==> src/rtl/gray_conv_pkg.sv <==
// Shared types and constants for the bit-serial binary/Gray converter.
// Imported by the sequencing controller and by anything that drives it.
package gray_conv_pkg;

    localparam int CONV_WIDTH = 8;
    localparam int CONV_MSB   = CONV_WIDTH - 1;

    localparam logic MODE_B2G = 1'b0;
    localparam logic MODE_G2B = 1'b1;

    typedef enum logic [2:0] {
        IDLE  = 3'd0,
        MSB   = 3'd1,
        FETCH = 3'd2,
        WRITE = 3'd3,
        DONE  = 3'd4
    } state_t;

    // Operand-select bundle the datapath sees while a conversion is running.
    typedef struct packed {
        logic r1_bit_sel;
        logic use_r1_for_r3;
        logic use_r1_for_r4;
    } sel_t;

    // B2G xors neighbouring input bits; G2B xors the input bit with the
    // result bit just above it.
    function automatic sel_t mode_sel(input logic m);
        sel_t s;
        if (m == MODE_B2G) begin
            s = '{r1_bit_sel: 1'b1, use_r1_for_r3: 1'b1, use_r1_for_r4: 1'b1};
        end else begin
            s = '{r1_bit_sel: 1'b0, use_r1_for_r3: 1'b1, use_r1_for_r4: 1'b0};
        end
        return s;
    endfunction

endpackage

==> src/rtl/gray_conv_ctrl.sv <==
// Sequencing FSM for the bit-serial binary/Gray converter: walks one byte
// MSB-first, driving register loads, operand selects and the bit index.
module gray_conv_ctrl
    import gray_conv_pkg::*;
#(
    parameter int WIDTH = CONV_WIDTH,
    parameter int IDX_W = 3
) (
    input  logic             clk,
    input  logic             rst,
    input  logic             start,
    input  logic             mode,
    input  logic             abort,
    output logic             busy,
    output logic             done,
    output logic             result_valid,
    output logic             R1_in,
    output logic             R2_in,
    output logic             R3_in,
    output logic             R4_in,
    output logic [IDX_W-1:0] bit_index,
    output logic             R1_bit_sel,
    output logic             load_R2_bit,
    output logic             use_R1_for_R3,
    output logic             use_R1_for_R4
);

    state_t           state, state_next;
    logic [IDX_W-1:0] idx, idx_next;
    logic             mode_q, mode_next;
    logic             result_valid_q, result_valid_next;
    sel_t             sel;

    // NOTE: sequential state uses non-blocking assignments so every register
    // samples the pre-edge values computed by the combinational block.
    always_ff @(posedge clk or posedge rst) begin
        if (rst) begin
            state          <= IDLE;
            idx            <= '0;
            mode_q         <= MODE_B2G;
            result_valid_q <= 1'b0;
        end else begin
            state          <= state_next;
            idx            <= idx_next;
            mode_q         <= mode_next;
            result_valid_q <= result_valid_next;
        end
    end

    always_comb begin
        // NOTE: every output and next-state value gets a default first, so no
        // path through the case statement can infer a latch.
        state_next        = state;
        idx_next          = idx;
        mode_next         = mode_q;
        result_valid_next = result_valid_q;
        busy              = 1'b0;
        done              = 1'b0;
        R1_in             = 1'b0;
        R3_in             = 1'b0;
        R4_in             = 1'b0;
        bit_index         = '0;
        load_R2_bit       = 1'b0;
        sel               = '0;

        case (state)
            IDLE: begin
                // Mealy load: data_in is captured on the edge that accepts start.
                R1_in = start;
                if (start) begin
                    state_next        = MSB;
                    mode_next         = mode;
                    idx_next          = IDX_W'(WIDTH - 2);
                    result_valid_next = 1'b0;
                end
            end
            MSB: begin
                busy        = 1'b1;
                bit_index   = IDX_W'(WIDTH - 1);
                load_R2_bit = 1'b1;
                sel         = mode_sel(mode_q);
                state_next  = FETCH;
            end
            FETCH: begin
                busy       = 1'b1;
                bit_index  = idx;
                R3_in      = 1'b1;
                R4_in      = 1'b1;
                sel        = mode_sel(mode_q);
                state_next = WRITE;
            end
            WRITE: begin
                busy        = 1'b1;
                bit_index   = idx;
                load_R2_bit = 1'b1;
                sel         = mode_sel(mode_q);
                // Bit 0 is the last one written; idx is left alone so it never wraps.
                if (idx == '0) begin
                    state_next = DONE;
                end else begin
                    idx_next   = idx - IDX_W'(1);
                    state_next = FETCH;
                end
            end
            DONE: begin
                done              = 1'b1;
                result_valid_next = 1'b1;
                state_next        = IDLE;
            end
            default: begin
                state_next = IDLE;
            end
        endcase

        // A cancelled conversion never publishes a result.
        if (abort && (state != IDLE)) begin
            state_next        = IDLE;
            idx_next          = idx;
            result_valid_next = result_valid_q;
        end
    end

    assign result_valid  = result_valid_q;
    assign R2_in         = 1'b0;
    assign R1_bit_sel    = sel.r1_bit_sel;
    assign use_R1_for_R3 = sel.use_r1_for_r3;
    assign use_R1_for_R4 = sel.use_r1_for_r4;

endmodule

==> config.mk <==
export PLATFORM = asap7
export DESIGN_NAME = gray_conv_ctrl
export DESIGN_NICKNAME = d
export VERILOG_FILES = /design/src/rtl/gray_conv_pkg.sv /design/src/rtl/gray_conv_ctrl.sv
export SDC_FILE = /design/constraint.sdc
export NUM_CORES = 1
export LEC_CHECK = 0
export BUFFER_PORTS_ARGS = -buffer_cell BUFx2_ASAP7_75t_R
export CORE_AREA = 1 1 5.1 5.3
export CORNER = BC
export CTS_CLUSTER_DIAMETER = 20
export DETAILED_ROUTE_END_ITERATION = 8
export DIE_AREA = 0 0 6.1 6.3
export GPL_ROUTABILITY_DRIVEN = 1
export PLACE_DENSITY = 0.73
export SLEW_MARGIN = 30
export SYNTH_ARGS = -nofsm -noshare
export SYNTH_HDL_FRONTEND = slang
export SYNTH_SLANG_ARGS = --single-unit
==> constraint.sdc <==
# times in ps, capacitances in fF
create_clock -name clk -period 380 [get_ports clk]
set_clock_uncertainty 5 [all_clocks]
set_input_delay 76 -clock clk [delete_from_list [all_inputs] [get_ports clk]]
set_output_delay 76 -clock clk [all_outputs]
set_load 5 [all_outputs]
==> asap7_excerpts/config.mk <==
# Excerpt of asap7/config.mk
# The design's config.mk overrides what is set with ?=.
export DONT_USE_CELLS          = *x1p*_ASAP7* *xp*_ASAP7*
export DONT_USE_CELLS          += SDF* ICG*
export MIN_ROUTING_LAYER       ?= M2
export MIN_CLK_ROUTING_LAYER   ?= M4
export MAX_ROUTING_LAYER       ?= M7
==> asap7_excerpts/tech.lef <==
# Excerpt of asap7/lef/asap7_tech_1x_201209.lef
LAYER M1
  TYPE ROUTING ;
  DIRECTION VERTICAL ;
  PITCH 0.036 ;
  WIDTH 0.018 ;
END M1
LAYER M2
  TYPE ROUTING ;
  DIRECTION HORIZONTAL ;
  WIDTH 0.018 ;
  PITCH 0.045 0.036 ;
END M2
LAYER M3
  TYPE ROUTING ;
  DIRECTION VERTICAL ;
  PITCH 0.036 ;
  WIDTH 0.018 ;
END M3
LAYER M4
  TYPE ROUTING ;
  DIRECTION HORIZONTAL ;
  PITCH 0.048 ;
  WIDTH 0.024 ;
END M4
LAYER M5
  TYPE ROUTING ;
  DIRECTION VERTICAL ;
  PITCH 0.048 ;
  WIDTH 0.024 ;
END M5
LAYER M6
  TYPE ROUTING ;
  DIRECTION HORIZONTAL ;
  PITCH 0.064 ;
  WIDTH 0.032 ;
END M6
LAYER M7
  TYPE ROUTING ;
  DIRECTION VERTICAL ;
  PITCH 0.064 ;
  WIDTH 0.032 ;
  TYPE ROUTING ;
  DIRECTION VERTICAL ;
END M7
# Excerpt of asap7/lef/asap7sc7p5t_28_R_1x_220121a.lef
SITE asap7sc7p5t
  CLASS CORE ;
  SIZE 0.054 BY 0.270 ;
END asap7sc7p5t
==> asap7_excerpts/setRC.tcl <==
# Excerpt of asap7/setRC.tcl
# Resistance in kohm and capacitance in fF, per um of wire. Final timing uses extracted values instead.
set_layer_rc -layer M2 -resistance 4.62311E-02 -capacitance 1.84542E-01
set_layer_rc -layer M3 -resistance 3.63251E-02 -capacitance 1.53955E-01
set_layer_rc -layer M4 -resistance 2.03083E-02 -capacitance 1.89434E-01
set_layer_rc -layer M5 -resistance 1.93005E-02 -capacitance 1.71593E-01
set_layer_rc -layer M6 -resistance 1.18619E-02 -capacitance 1.76146E-01
set_layer_rc -layer M7 -resistance 1.25311E-02 -capacitance 1.47030E-01
set_wire_rc -signal -resistance 3.23151E-02 -capacitance 1.73323E-01
set_wire_rc -clock -resistance 5.13971E-02 -capacitance 1.44549E-01
==> asap7_excerpts/cells.lib <==
/* Excerpt of the cell library that the flow read, with its values unchanged. Cells: for some kinds
   of gate, the type with the most total area after synthesis. It also covers part of the worst
   setup path after layout. Delay tables are given for some arcs of that path, cut to the rows and
   columns near its slews and loads. Where several tables fit an arc's edges, the slowest sets its
   delay; tables that set no delay on this path are left out. The other tables are samples, cut to
   their first index points. Units and nominal conditions, the same in each file, are given once.
   Other cells, attributes and tables are omitted. */
/* asap7/lib/NLDM/asap7sc7p5t_INVBUF_RVT_FF_nldm_220122.lib.gz */
library (asap7sc7p5t_INVBUF_RVT_FF_nldm_211120) {
  delay_model : table_lookup;
  capacitive_load_unit (1,ff);
  leakage_power_unit : "1pW";
  time_unit : "1ps";
  voltage_unit : "1V";
  nom_temperature : 0;
  nom_voltage : 0.77;
  operating_conditions (PVT_0P77V_0C) {
    process : 1;
    temperature : 0;
    voltage : 0.77;
  }
  lu_table_template (delay_template_7x7_x1) {
    variable_1 : input_net_transition;
    variable_2 : total_output_net_capacitance;
  }
  cell (BUFx2_ASAP7_75t_R) {
    area : 0.0729;
    pin (Y) {
      direction : output;
      function : "A";
      max_capacitance : 92.16;
      timing () {
        related_pin : "A";
        timing_sense : positive_unate;
        timing_type : combinational;
        cell_rise (delay_template_7x7_x1) {
          index_1 ("5, 10");
          index_2 ("1.44, 2.88, 5.76");
          values ( \
            "12.833, 15.1458, 19.2469", \
            "14.375, 16.6819, 20.7855" \
          );
        }
      }
    }
    pin (A) {
      direction : input;
      capacitance : 0.577042;
      rise_capacitance : 0.577042;
      fall_capacitance : 0.576706;
    }
  }
}
/* asap7/lib/NLDM/asap7sc7p5t_OA_RVT_FF_nldm_211120.lib.gz */
library (asap7sc7p5t_OA_RVT_FF_nldm_211120) {
  lu_table_template (delay_template_7x7_x1) {
    variable_1 : input_net_transition;
    variable_2 : total_output_net_capacitance;
  }
  cell (OA21x2_ASAP7_75t_R) {
    area : 0.10206;
    leakage_power () {
      value : 118.393;
    }
    pin (Y) {
      direction : output;
      function : "(A1 * B) + (A2 * B)";
      max_capacitance : 92.16;
      timing () {
        related_pin : "B";
        timing_sense : positive_unate;
        timing_type : combinational;
        when : "(A1 * !A2)";
        cell_rise (delay_template_7x7_x1) {
          index_1 ("10, 20");
          index_2 ("1.44, 2.88");
          values ( \
            "17.1387, 19.688", \
            "18.9316, 21.4773" \
          );
        }
      }
    }
    pin (A1) {
      direction : input;
      capacitance : 0.618357;
      rise_capacitance : 0.61012;
      fall_capacitance : 0.618357;
    }
    pin (A2) {
      direction : input;
      capacitance : 0.64849;
      rise_capacitance : 0.64849;
      fall_capacitance : 0.648421;
    }
    pin (B) {
      direction : input;
      capacitance : 0.636321;
      rise_capacitance : 0.636321;
      fall_capacitance : 0.629252;
    }
  }
}
/* asap7/lib/NLDM/asap7sc7p5t_SIMPLE_RVT_FF_nldm_211120.lib.gz */
library (asap7sc7p5t_SIMPLE_RVT_FF_nldm_250407) {
  lu_table_template (delay_template_7x7) {
    variable_1 : input_net_transition;
    variable_2 : total_output_net_capacitance;
  }
  cell (AND2x2_ASAP7_75t_R) {
    area : 0.08748;
    pin (Y) {
      direction : output;
      function : "(A * B)";
      max_capacitance : 92.16;
      timing () {
        related_pin : "B";
        timing_sense : positive_unate;
        timing_type : combinational;
        cell_rise (delay_template_7x7) {
          index_1 ("20, 40, 80");
          index_2 ("2.88, 5.76, 11.52");
          values ( \
            "21.1732, 25.5252, 33.439", \
            "24.7497, 29.1523, 37.1895", \
            "29.3834, 33.8191, 41.8233" \
          );
        }
      }
    }
    pin (A) {
      direction : input;
      capacitance : 0.565527;
      rise_capacitance : 0.565527;
      fall_capacitance : 0.554236;
    }
    pin (B) {
      direction : input;
      capacitance : 0.577011;
      rise_capacitance : 0.576139;
      fall_capacitance : 0.577011;
    }
  }
  cell (AND3x1_ASAP7_75t_R) {
    area : 0.08748;
    cell_leakage_power : 64.4823;
    leakage_power () {
      value : 64.4823;
    }
    pin (Y) {
      direction : output;
      function : "(A * B * C)";
      max_capacitance : 46.08;
    }
    pin (A) {
      direction : input;
      capacitance : 0.653322;
      rise_capacitance : 0.652422;
      fall_capacitance : 0.653322;
    }
    pin (B) {
      direction : input;
      capacitance : 0.612447;
      rise_capacitance : 0.612447;
      fall_capacitance : 0.601276;
    }
    pin (C) {
      direction : input;
      capacitance : 0.645417;
      rise_capacitance : 0.645417;
      fall_capacitance : 0.633478;
    }
  }
  cell (NAND2x1_ASAP7_75t_R) {
    area : 0.08748;
    pin (Y) {
      direction : output;
      function : "(!A) + (!B)";
      max_capacitance : 46.08;
      timing () {
        related_pin : "A";
        timing_sense : negative_unate;
        timing_type : combinational;
        cell_rise (delay_template_7x7) {
          index_1 ("40, 80, 160");
          index_2 ("2.88, 5.76");
          values ( \
            "24.8797, 33.49", \
            "33.6571, 44.9163", \
            "46.4897, 61.2265" \
          );
        }
      }
    }
    pin (A) {
      direction : input;
      capacitance : 1.07898;
      rise_capacitance : 1.07898;
      fall_capacitance : 1.04531;
    }
    pin (B) {
      direction : input;
      capacitance : 1.08055;
      rise_capacitance : 1.07894;
      fall_capacitance : 1.08055;
    }
  }
}
/* asap7/lib/NLDM/asap7sc7p5t_SEQ_RVT_FF_nldm_220123.lib */
library (asap7sc7p5t_SEQ_RVT_FF_nldm_220123) {
  lu_table_template (delay_template_7x7) {
    variable_1 : input_net_transition;
    variable_2 : total_output_net_capacitance;
  }
  power_lut_template (passive_power_template_7x1) {
    variable_1 : input_transition_time;
  }
  cell (DFFASRHQNx1_ASAP7_75t_R) {
    area : 0.37908;
    leakage_power () {
      value : 190.671;
    }
    pin (QN) {
      direction : output;
      function : "IQN";
      max_capacitance : 46.08;
      timing () {
        related_pin : "CLK";
        timing_sense : non_unate;
        timing_type : rising_edge;
        cell_fall (delay_template_7x7) {
          index_1 ("5, 10, 20, 40");
          index_2 ("2.88, 5.76, 11.52, 23.04");
          values ( \
            "46.7566, 56.3899, 71.9257, 99.6584", \
            "48.2945, 57.9249, 73.4601, 101.169", \
            "51.0991, 60.73, 76.2625, 103.966", \
            "55.2367, 64.8754, 80.4174, 108.155" \
          );
        }
      }
    }
    pin (CLK) {
      direction : input;
      capacitance : 0.503152;
      rise_capacitance : 0.503152;
      fall_capacitance : 0.502958;
      internal_power () {
        when : "(!D * !RESETN * !SETN * !QN)";
        rise_power (passive_power_template_7x1) {
          index_1 ("5, 10, 20");
          values ( \
            "0.3345, 0.32966, 0.324972" \
          );
        }
      }
    }
    pin (D) {
      direction : input;
      capacitance : 0.623429;
      rise_capacitance : 0.623429;
      fall_capacitance : 0.620511;
    }
    pin (RESETN) {
      direction : input;
      capacitance : 0.802909;
      rise_capacitance : 0.802909;
      fall_capacitance : 0.800303;
    }
    pin (SETN) {
      direction : input;
      capacitance : 1.16446;
      rise_capacitance : 1.16211;
      fall_capacitance : 1.16446;
    }
    ff (IQN,IQNN) {
      clear : "!SETN";
      clocked_on : "CLK";
      next_state : "!D";
      preset : "!RESETN";
    }
  }
}
Word-level counts from Yosys, hierarchy flattened --
Cells that the tools add are included. W data, S select, Z words.
Word-level totals: register bits after elaboration 8, output and inout port bits 14, word-level logic and storage cells 42
Cells by class: $add $sub $neg 1, eq/ne operators 7, muxes and demuxes 17, bitwise operators 1, reductions and logical operators 12
Operators by type and width (number):
- $mux W3 | 7
- $pmux W3 S2 | 2
- $pmux W3 S4 | 1
- $eq A3 B2 Y1 const B | 2
- $logic_not A3 Y1 | 2
- $mux W1 | 6
- $ne A2 B2 Y1 const B | 2
- $reduce_and A4 Y1 | 1
- $reduce_bool A2 Y1 | 2
- $reduce_or A2 Y1 | 2
- $eq A3 B1 Y1 const B | 1
- $eq A3 B3 Y1 const B | 1
- $ne A3 B3 Y1 const B | 1
- $reduce_and A3 Y1 | 1
- $reduce_bool A3 Y1 | 1
- $reduce_or A3 Y1 | 1
- $sub A3 B1 Y3 const B | 1
- $pmux W1 S2 | 1
- $reduce_and A2 Y1 | 1
- $logic_and A1 B1 Y1 | 1
- $not A1 Y1 | 1

Logic depth before layout (Yosys ltp) --
depth in word-level cells 4, mapped depth 6, gate-level depth less buffers 5

Worst setup path after synthesis --
OpenSTA, ideal clock, no wires.
path type register to output, start register state[0], end output use_R1_for_R4, arrival 135.1 ps, required time 299.0 ps, path slack 163.9 ps, stages on the path, launching flop included 4, path buffers 1, cell sequence DFFASRHQNx1 -> NAND2x1 -> AND3x1 -> BUFx2
On the way: cells in the longest elaborated chain, start to end 3, elaborated cells between the ends (all ways) 5, those cells by class eq/ne: 3; mux: 1; reduce/logical: 1
Ends and longest elaborated chain:
- start: declaration | RTL line gray_conv_ctrl.sv:28 | state_t state, state_next;
- start signal: assignment | RTL line gray_conv_ctrl.sv:43 | state <= state_next;
- $eq A3 B2 Y1 or $eq A3 B1 Y1 (tied branches) | RTL line gray_conv_ctrl.sv:66 | case (state)
- $reduce_or A3 Y1 (no line) *
- $mux W3 *
- end: declaration | RTL line gray_conv_ctrl.sv:25 | output logic use_R1_for_R4
Every way passes the cells marked *; elsewhere a longest branch is shown, timed or not.

Final worst setup path --
start register state[1], end output bit_index[1]
On the way: cells in the longest elaborated chain, start to end 3, elaborated cells between the ends (all ways) 5, those cells by class eq/ne: 3; mux: 1; reduce/logical: 1
Ends and longest elaborated chain:
- $eq A3 B2 Y1 | RTL line gray_conv_ctrl.sv:66
- $reduce_or A2 Y1 (no line)
- $pmux W3 S2 * | RTL line gray_conv_ctrl.sv:66
- end: declaration | RTL line gray_conv_ctrl.sv:21 | output logic [IDX_W-1:0] bit_index,
Marks and branches as above.

Use of the excerpt's cells after synthesis --
Instances and area:
- DFFASRHQNx1 | number 8, total area 3.033 µm²
- AND3x1 | number 9, total area 0.787 µm²
- OA21x2 | number 4, total area 0.408 µm²
- BUFx2 | number 4, total area 0.292 µm²
- AND2x2 | number 2, total area 0.175 µm²
- NAND2x1 | number 2, total area 0.175 µm²
- types not in the excerpt (16) | number 29, total area 2.624 µm²
- total | number 58, total area 7.494 µm²

Slew, load and delay along the final worst setup path --
Loads are pin plus wire capacitance. Wire resistance can move a delay away from a plain table lookup.
Start of the path: path type register to output, launch clock arrival 27.6 ps
Arcs:
- DFFASRHQNx1 | arc CLK -> QN, transitions rise -> fall, input wire delay 0.0 ps, slew at the input 11.1 ps, load capacitance 6.34 fF, arc delay 59.6 ps, arrival at the output 87.2 ps
- NAND2x1 | arc A -> Y, transitions fall -> rise, input wire delay 0.3 ps, slew at the input 44.5 ps, load capacitance 3.19 fF, arc delay 26.8 ps, arrival at the output 114.3 ps
- AND2x2 | arc B -> Y, transitions rise -> rise, input wire delay 0.2 ps, slew at the input 31.4 ps, load capacitance 3.93 fF, arc delay 24.7 ps, arrival at the output 139.1 ps
- OA21x2 | arc B -> Y, transitions rise -> rise, input wire delay 0.3 ps, slew at the input 16.8 ps, load capacitance 0.65 fF, arc delay 16.9 ps, arrival at the output 156.3 ps
- BUFx2 | arc A -> Y, transitions rise -> rise, input wire delay 0.1 ps, slew at the input 7.4 ps, load capacitance 5.16 fF, arc delay 18.9 ps, arrival at the output 175.3 ps
End of the path: arrival 175.7 ps, required time 299.0 ps, path slack 123.3 ps

==> metrics <==
Buffers & Inverters on Critical Path 1; Tightest Pin Transition between 50 and 60 ps; asr flop ratio synth 100.0%; slowest CP cell DFFASRHQNx1; Slew Limit Fails 0; die height ~6.3 µm; CP Data Arrival Time between 150 and 200 ps; M2 Use GR a little under a tenth; hpwl dp about 110 µm; largest area contributor in the netlist DFFASRHQNx1; synth unique cells 22; Post-Route WL around 140 µm; M3 usage between 8 and 9%; CTS sink cnt 8; CP required 299 ps; number of CTS-inserted buffers 3; final worst path period share 67.55%; Die Area slightly below 40 µm²; Max Freq 3895 MHz; Power Density 21330 nW/µm²; final setup fails 0; maxcap violations 0; yosys warns 1; Synth area leaders DFFASRHQNx1 (40%), AND3x1 (11%), OA21x2 (5.4%); hold wc startpoint result_valid; CP startpoint kind flip-flop; Avg Cell Area, Syn between 0.1 and 0.15 µm²; Crit path max-delay family flip-flops; Setup TNS Final 0 ps; Via density about 5.2; Post-CTS Hold Buffers 0; routed len/inst approximately 1.3 µm; register area share after synthesis 40.47%; Top Ports 19; run status completed; mapped cell area 7.494 µm²; DRC errors left 0; clk slew on worst S/H paths between 10 and 15 ps; ANT cells 0; drt first pass iters 2; Overall Power around 0.2 mW; # resized after CTS 0; Row Count 15; Synth Flop Type DFFASRHQNx1; share of the synthesized area in the top cell type about two fifths; min cycle time layout 256.7 ps; Iter 0 DRT Violations 12; Fin. Hold Viols 0; CTS root buffer BUFx2; first-pass GRT wire length 224 µm; grt M4 use about 2.3%; Skew-Pair Late Insertion Delay approximately 28 ps; Die W between 6 and 7 µm; core area 16.40 µm²; Starting Density a little under half; vias in the first global route approximately 530; CTS H-tree lvls 1; RR Startpoint state[2]; VDD IR-drop max around 0.0052 V; CP peak stage delay roughly 60 ps; worst-path maximum fanout 8; proportion of layout cells with a drive suffix above 1 a little under two fifths; Hold WC Path Type reg2reg; area grow syn2layout 27.43%; nets@finish 86; CTS tree built; Setup Crit Path Kind reg2out; crit end category output pin; IO buf count 17; CP Cell Sequence NAND2x1 > AND2x2 > OA21x2 > BUFx2; busiest grt layer M2; via count 562; Crit. Startpoint state[1]; top cells by count, synth AND3x1 (9), INVx1 (9), DFFASRHQNx1 (8); Cells after Synth between 50 and 60; largest net degree at the start of global routing 11; Max-slew headroom between 80 and 90%; antenna-violating nets left 0; global placement routability congestion 0.4652; FF+latch count, synth 8; clk buf depth 2; Leak between 4 and 5 nW; post-CTS setup buffers 0; GRT overflow 0; RSZ-0062 raised after global routing false; GR Util All Layers approximately 4.7%
flip-flops by register name, indices dropped and copies added (netlist names):
signal and flops:
result_valid 1, idx 3, mode_q 1, state 3
through the flow:
step	setup slack (ps)	cells	util (%)	cell area [µm²]	hold WS, ps
floorplan	163.9	65	-	7.800	33.17
global placement	156.2	106	56.89	9.331	34.26
detailed placement	154.2	106	56.89	9.331	34.95
CTS	123.3	109	58.22	9.550	35.18
global route	118.1	109	58.22	9.550	35.81
finish	123.3	109	58.22	9.550	35.05
kinds of logic (layout without fill, tap and decap cells):
group | count (synthesis) | after routing | share of synthesized area (%)
buffers and inverters | 16 | 30 | 14.20
flip-flops | 8 | 8 | 40.47
AO/OA/AOI/OAI | 11 | 11 | 16.34
other | 2 | 9 | 1.167
AND/OR/NAND/NOR | 21 | 21 | 27.82
metal layers:
| layer | wire length, µm | share of wire (%) | vias to the layer above |
|---|---|---|---|
| M7 | 0 | 0 | - |
| M6 | 0 | 0 | 0 |
| M5 | 12 | 8.7 | 0 |
| M4 | 15 | 11 | 15 |
| M3 | 63 | 46 | 38 |
| M2 | 46 | 33 | 288 |
| M1 | - | - | 221 |
where the power goes:
part / total (mW) / leakage, nW / internal, mW / switching [mW]
Sequential: 0.0545 / 0.907 / 0.0406 / 0.0140
Combinational: 0.128 / 3.54 / 0.0512 / 0.0766
Clock: 0.0214 / 0.130 / 0.0106 / 0.0108
layout make-up:
cell class	count	area [µm²]
Multi-Input combinational cell	32	3.310
Clock buffer	3	0.2187
Tap cell	30	0.8748
Tie cell	9	0.3937
Fill cell	99	6.853
Timing Repair Buffer	17	1.239
Sequential cell	8	3.033
Inverter	10	0.4811
final timing paths:
kind / end / slack, ps / depth (start not counted)
setup / recovery: bit_index[1] / 123 / 4
hold / removal: result_valid / 35 / 1
setup reg to reg: idx[1] / 212 / 4
hold reg to reg: result_valid / 35 / 1
max in group asynchronous: state[2] / 307 / 2
min in group asynchronous: result_valid / 52 / 2
worst register-to-register path: stages (launching register included):
cell         delay (ps)
DFFASRHQNx1          63
AND3x4               30
NAND2x2              14
OA211x2              32
AOI21x1              10
placed cells by master, fill, tap and decap left out, types with 2 or more instances in the layout:
master and n:
BUFx2 20, INVx1 9, AND3x1 9, DFFASRHQNx1 8, TIEHIx1 8, OA21x2 4, AOI21x1 3, NAND2x1 2
OR5x1 2, AND2x2 2, NOR2x1 2
Note: power is estimated with default switching activity, not from simulation.
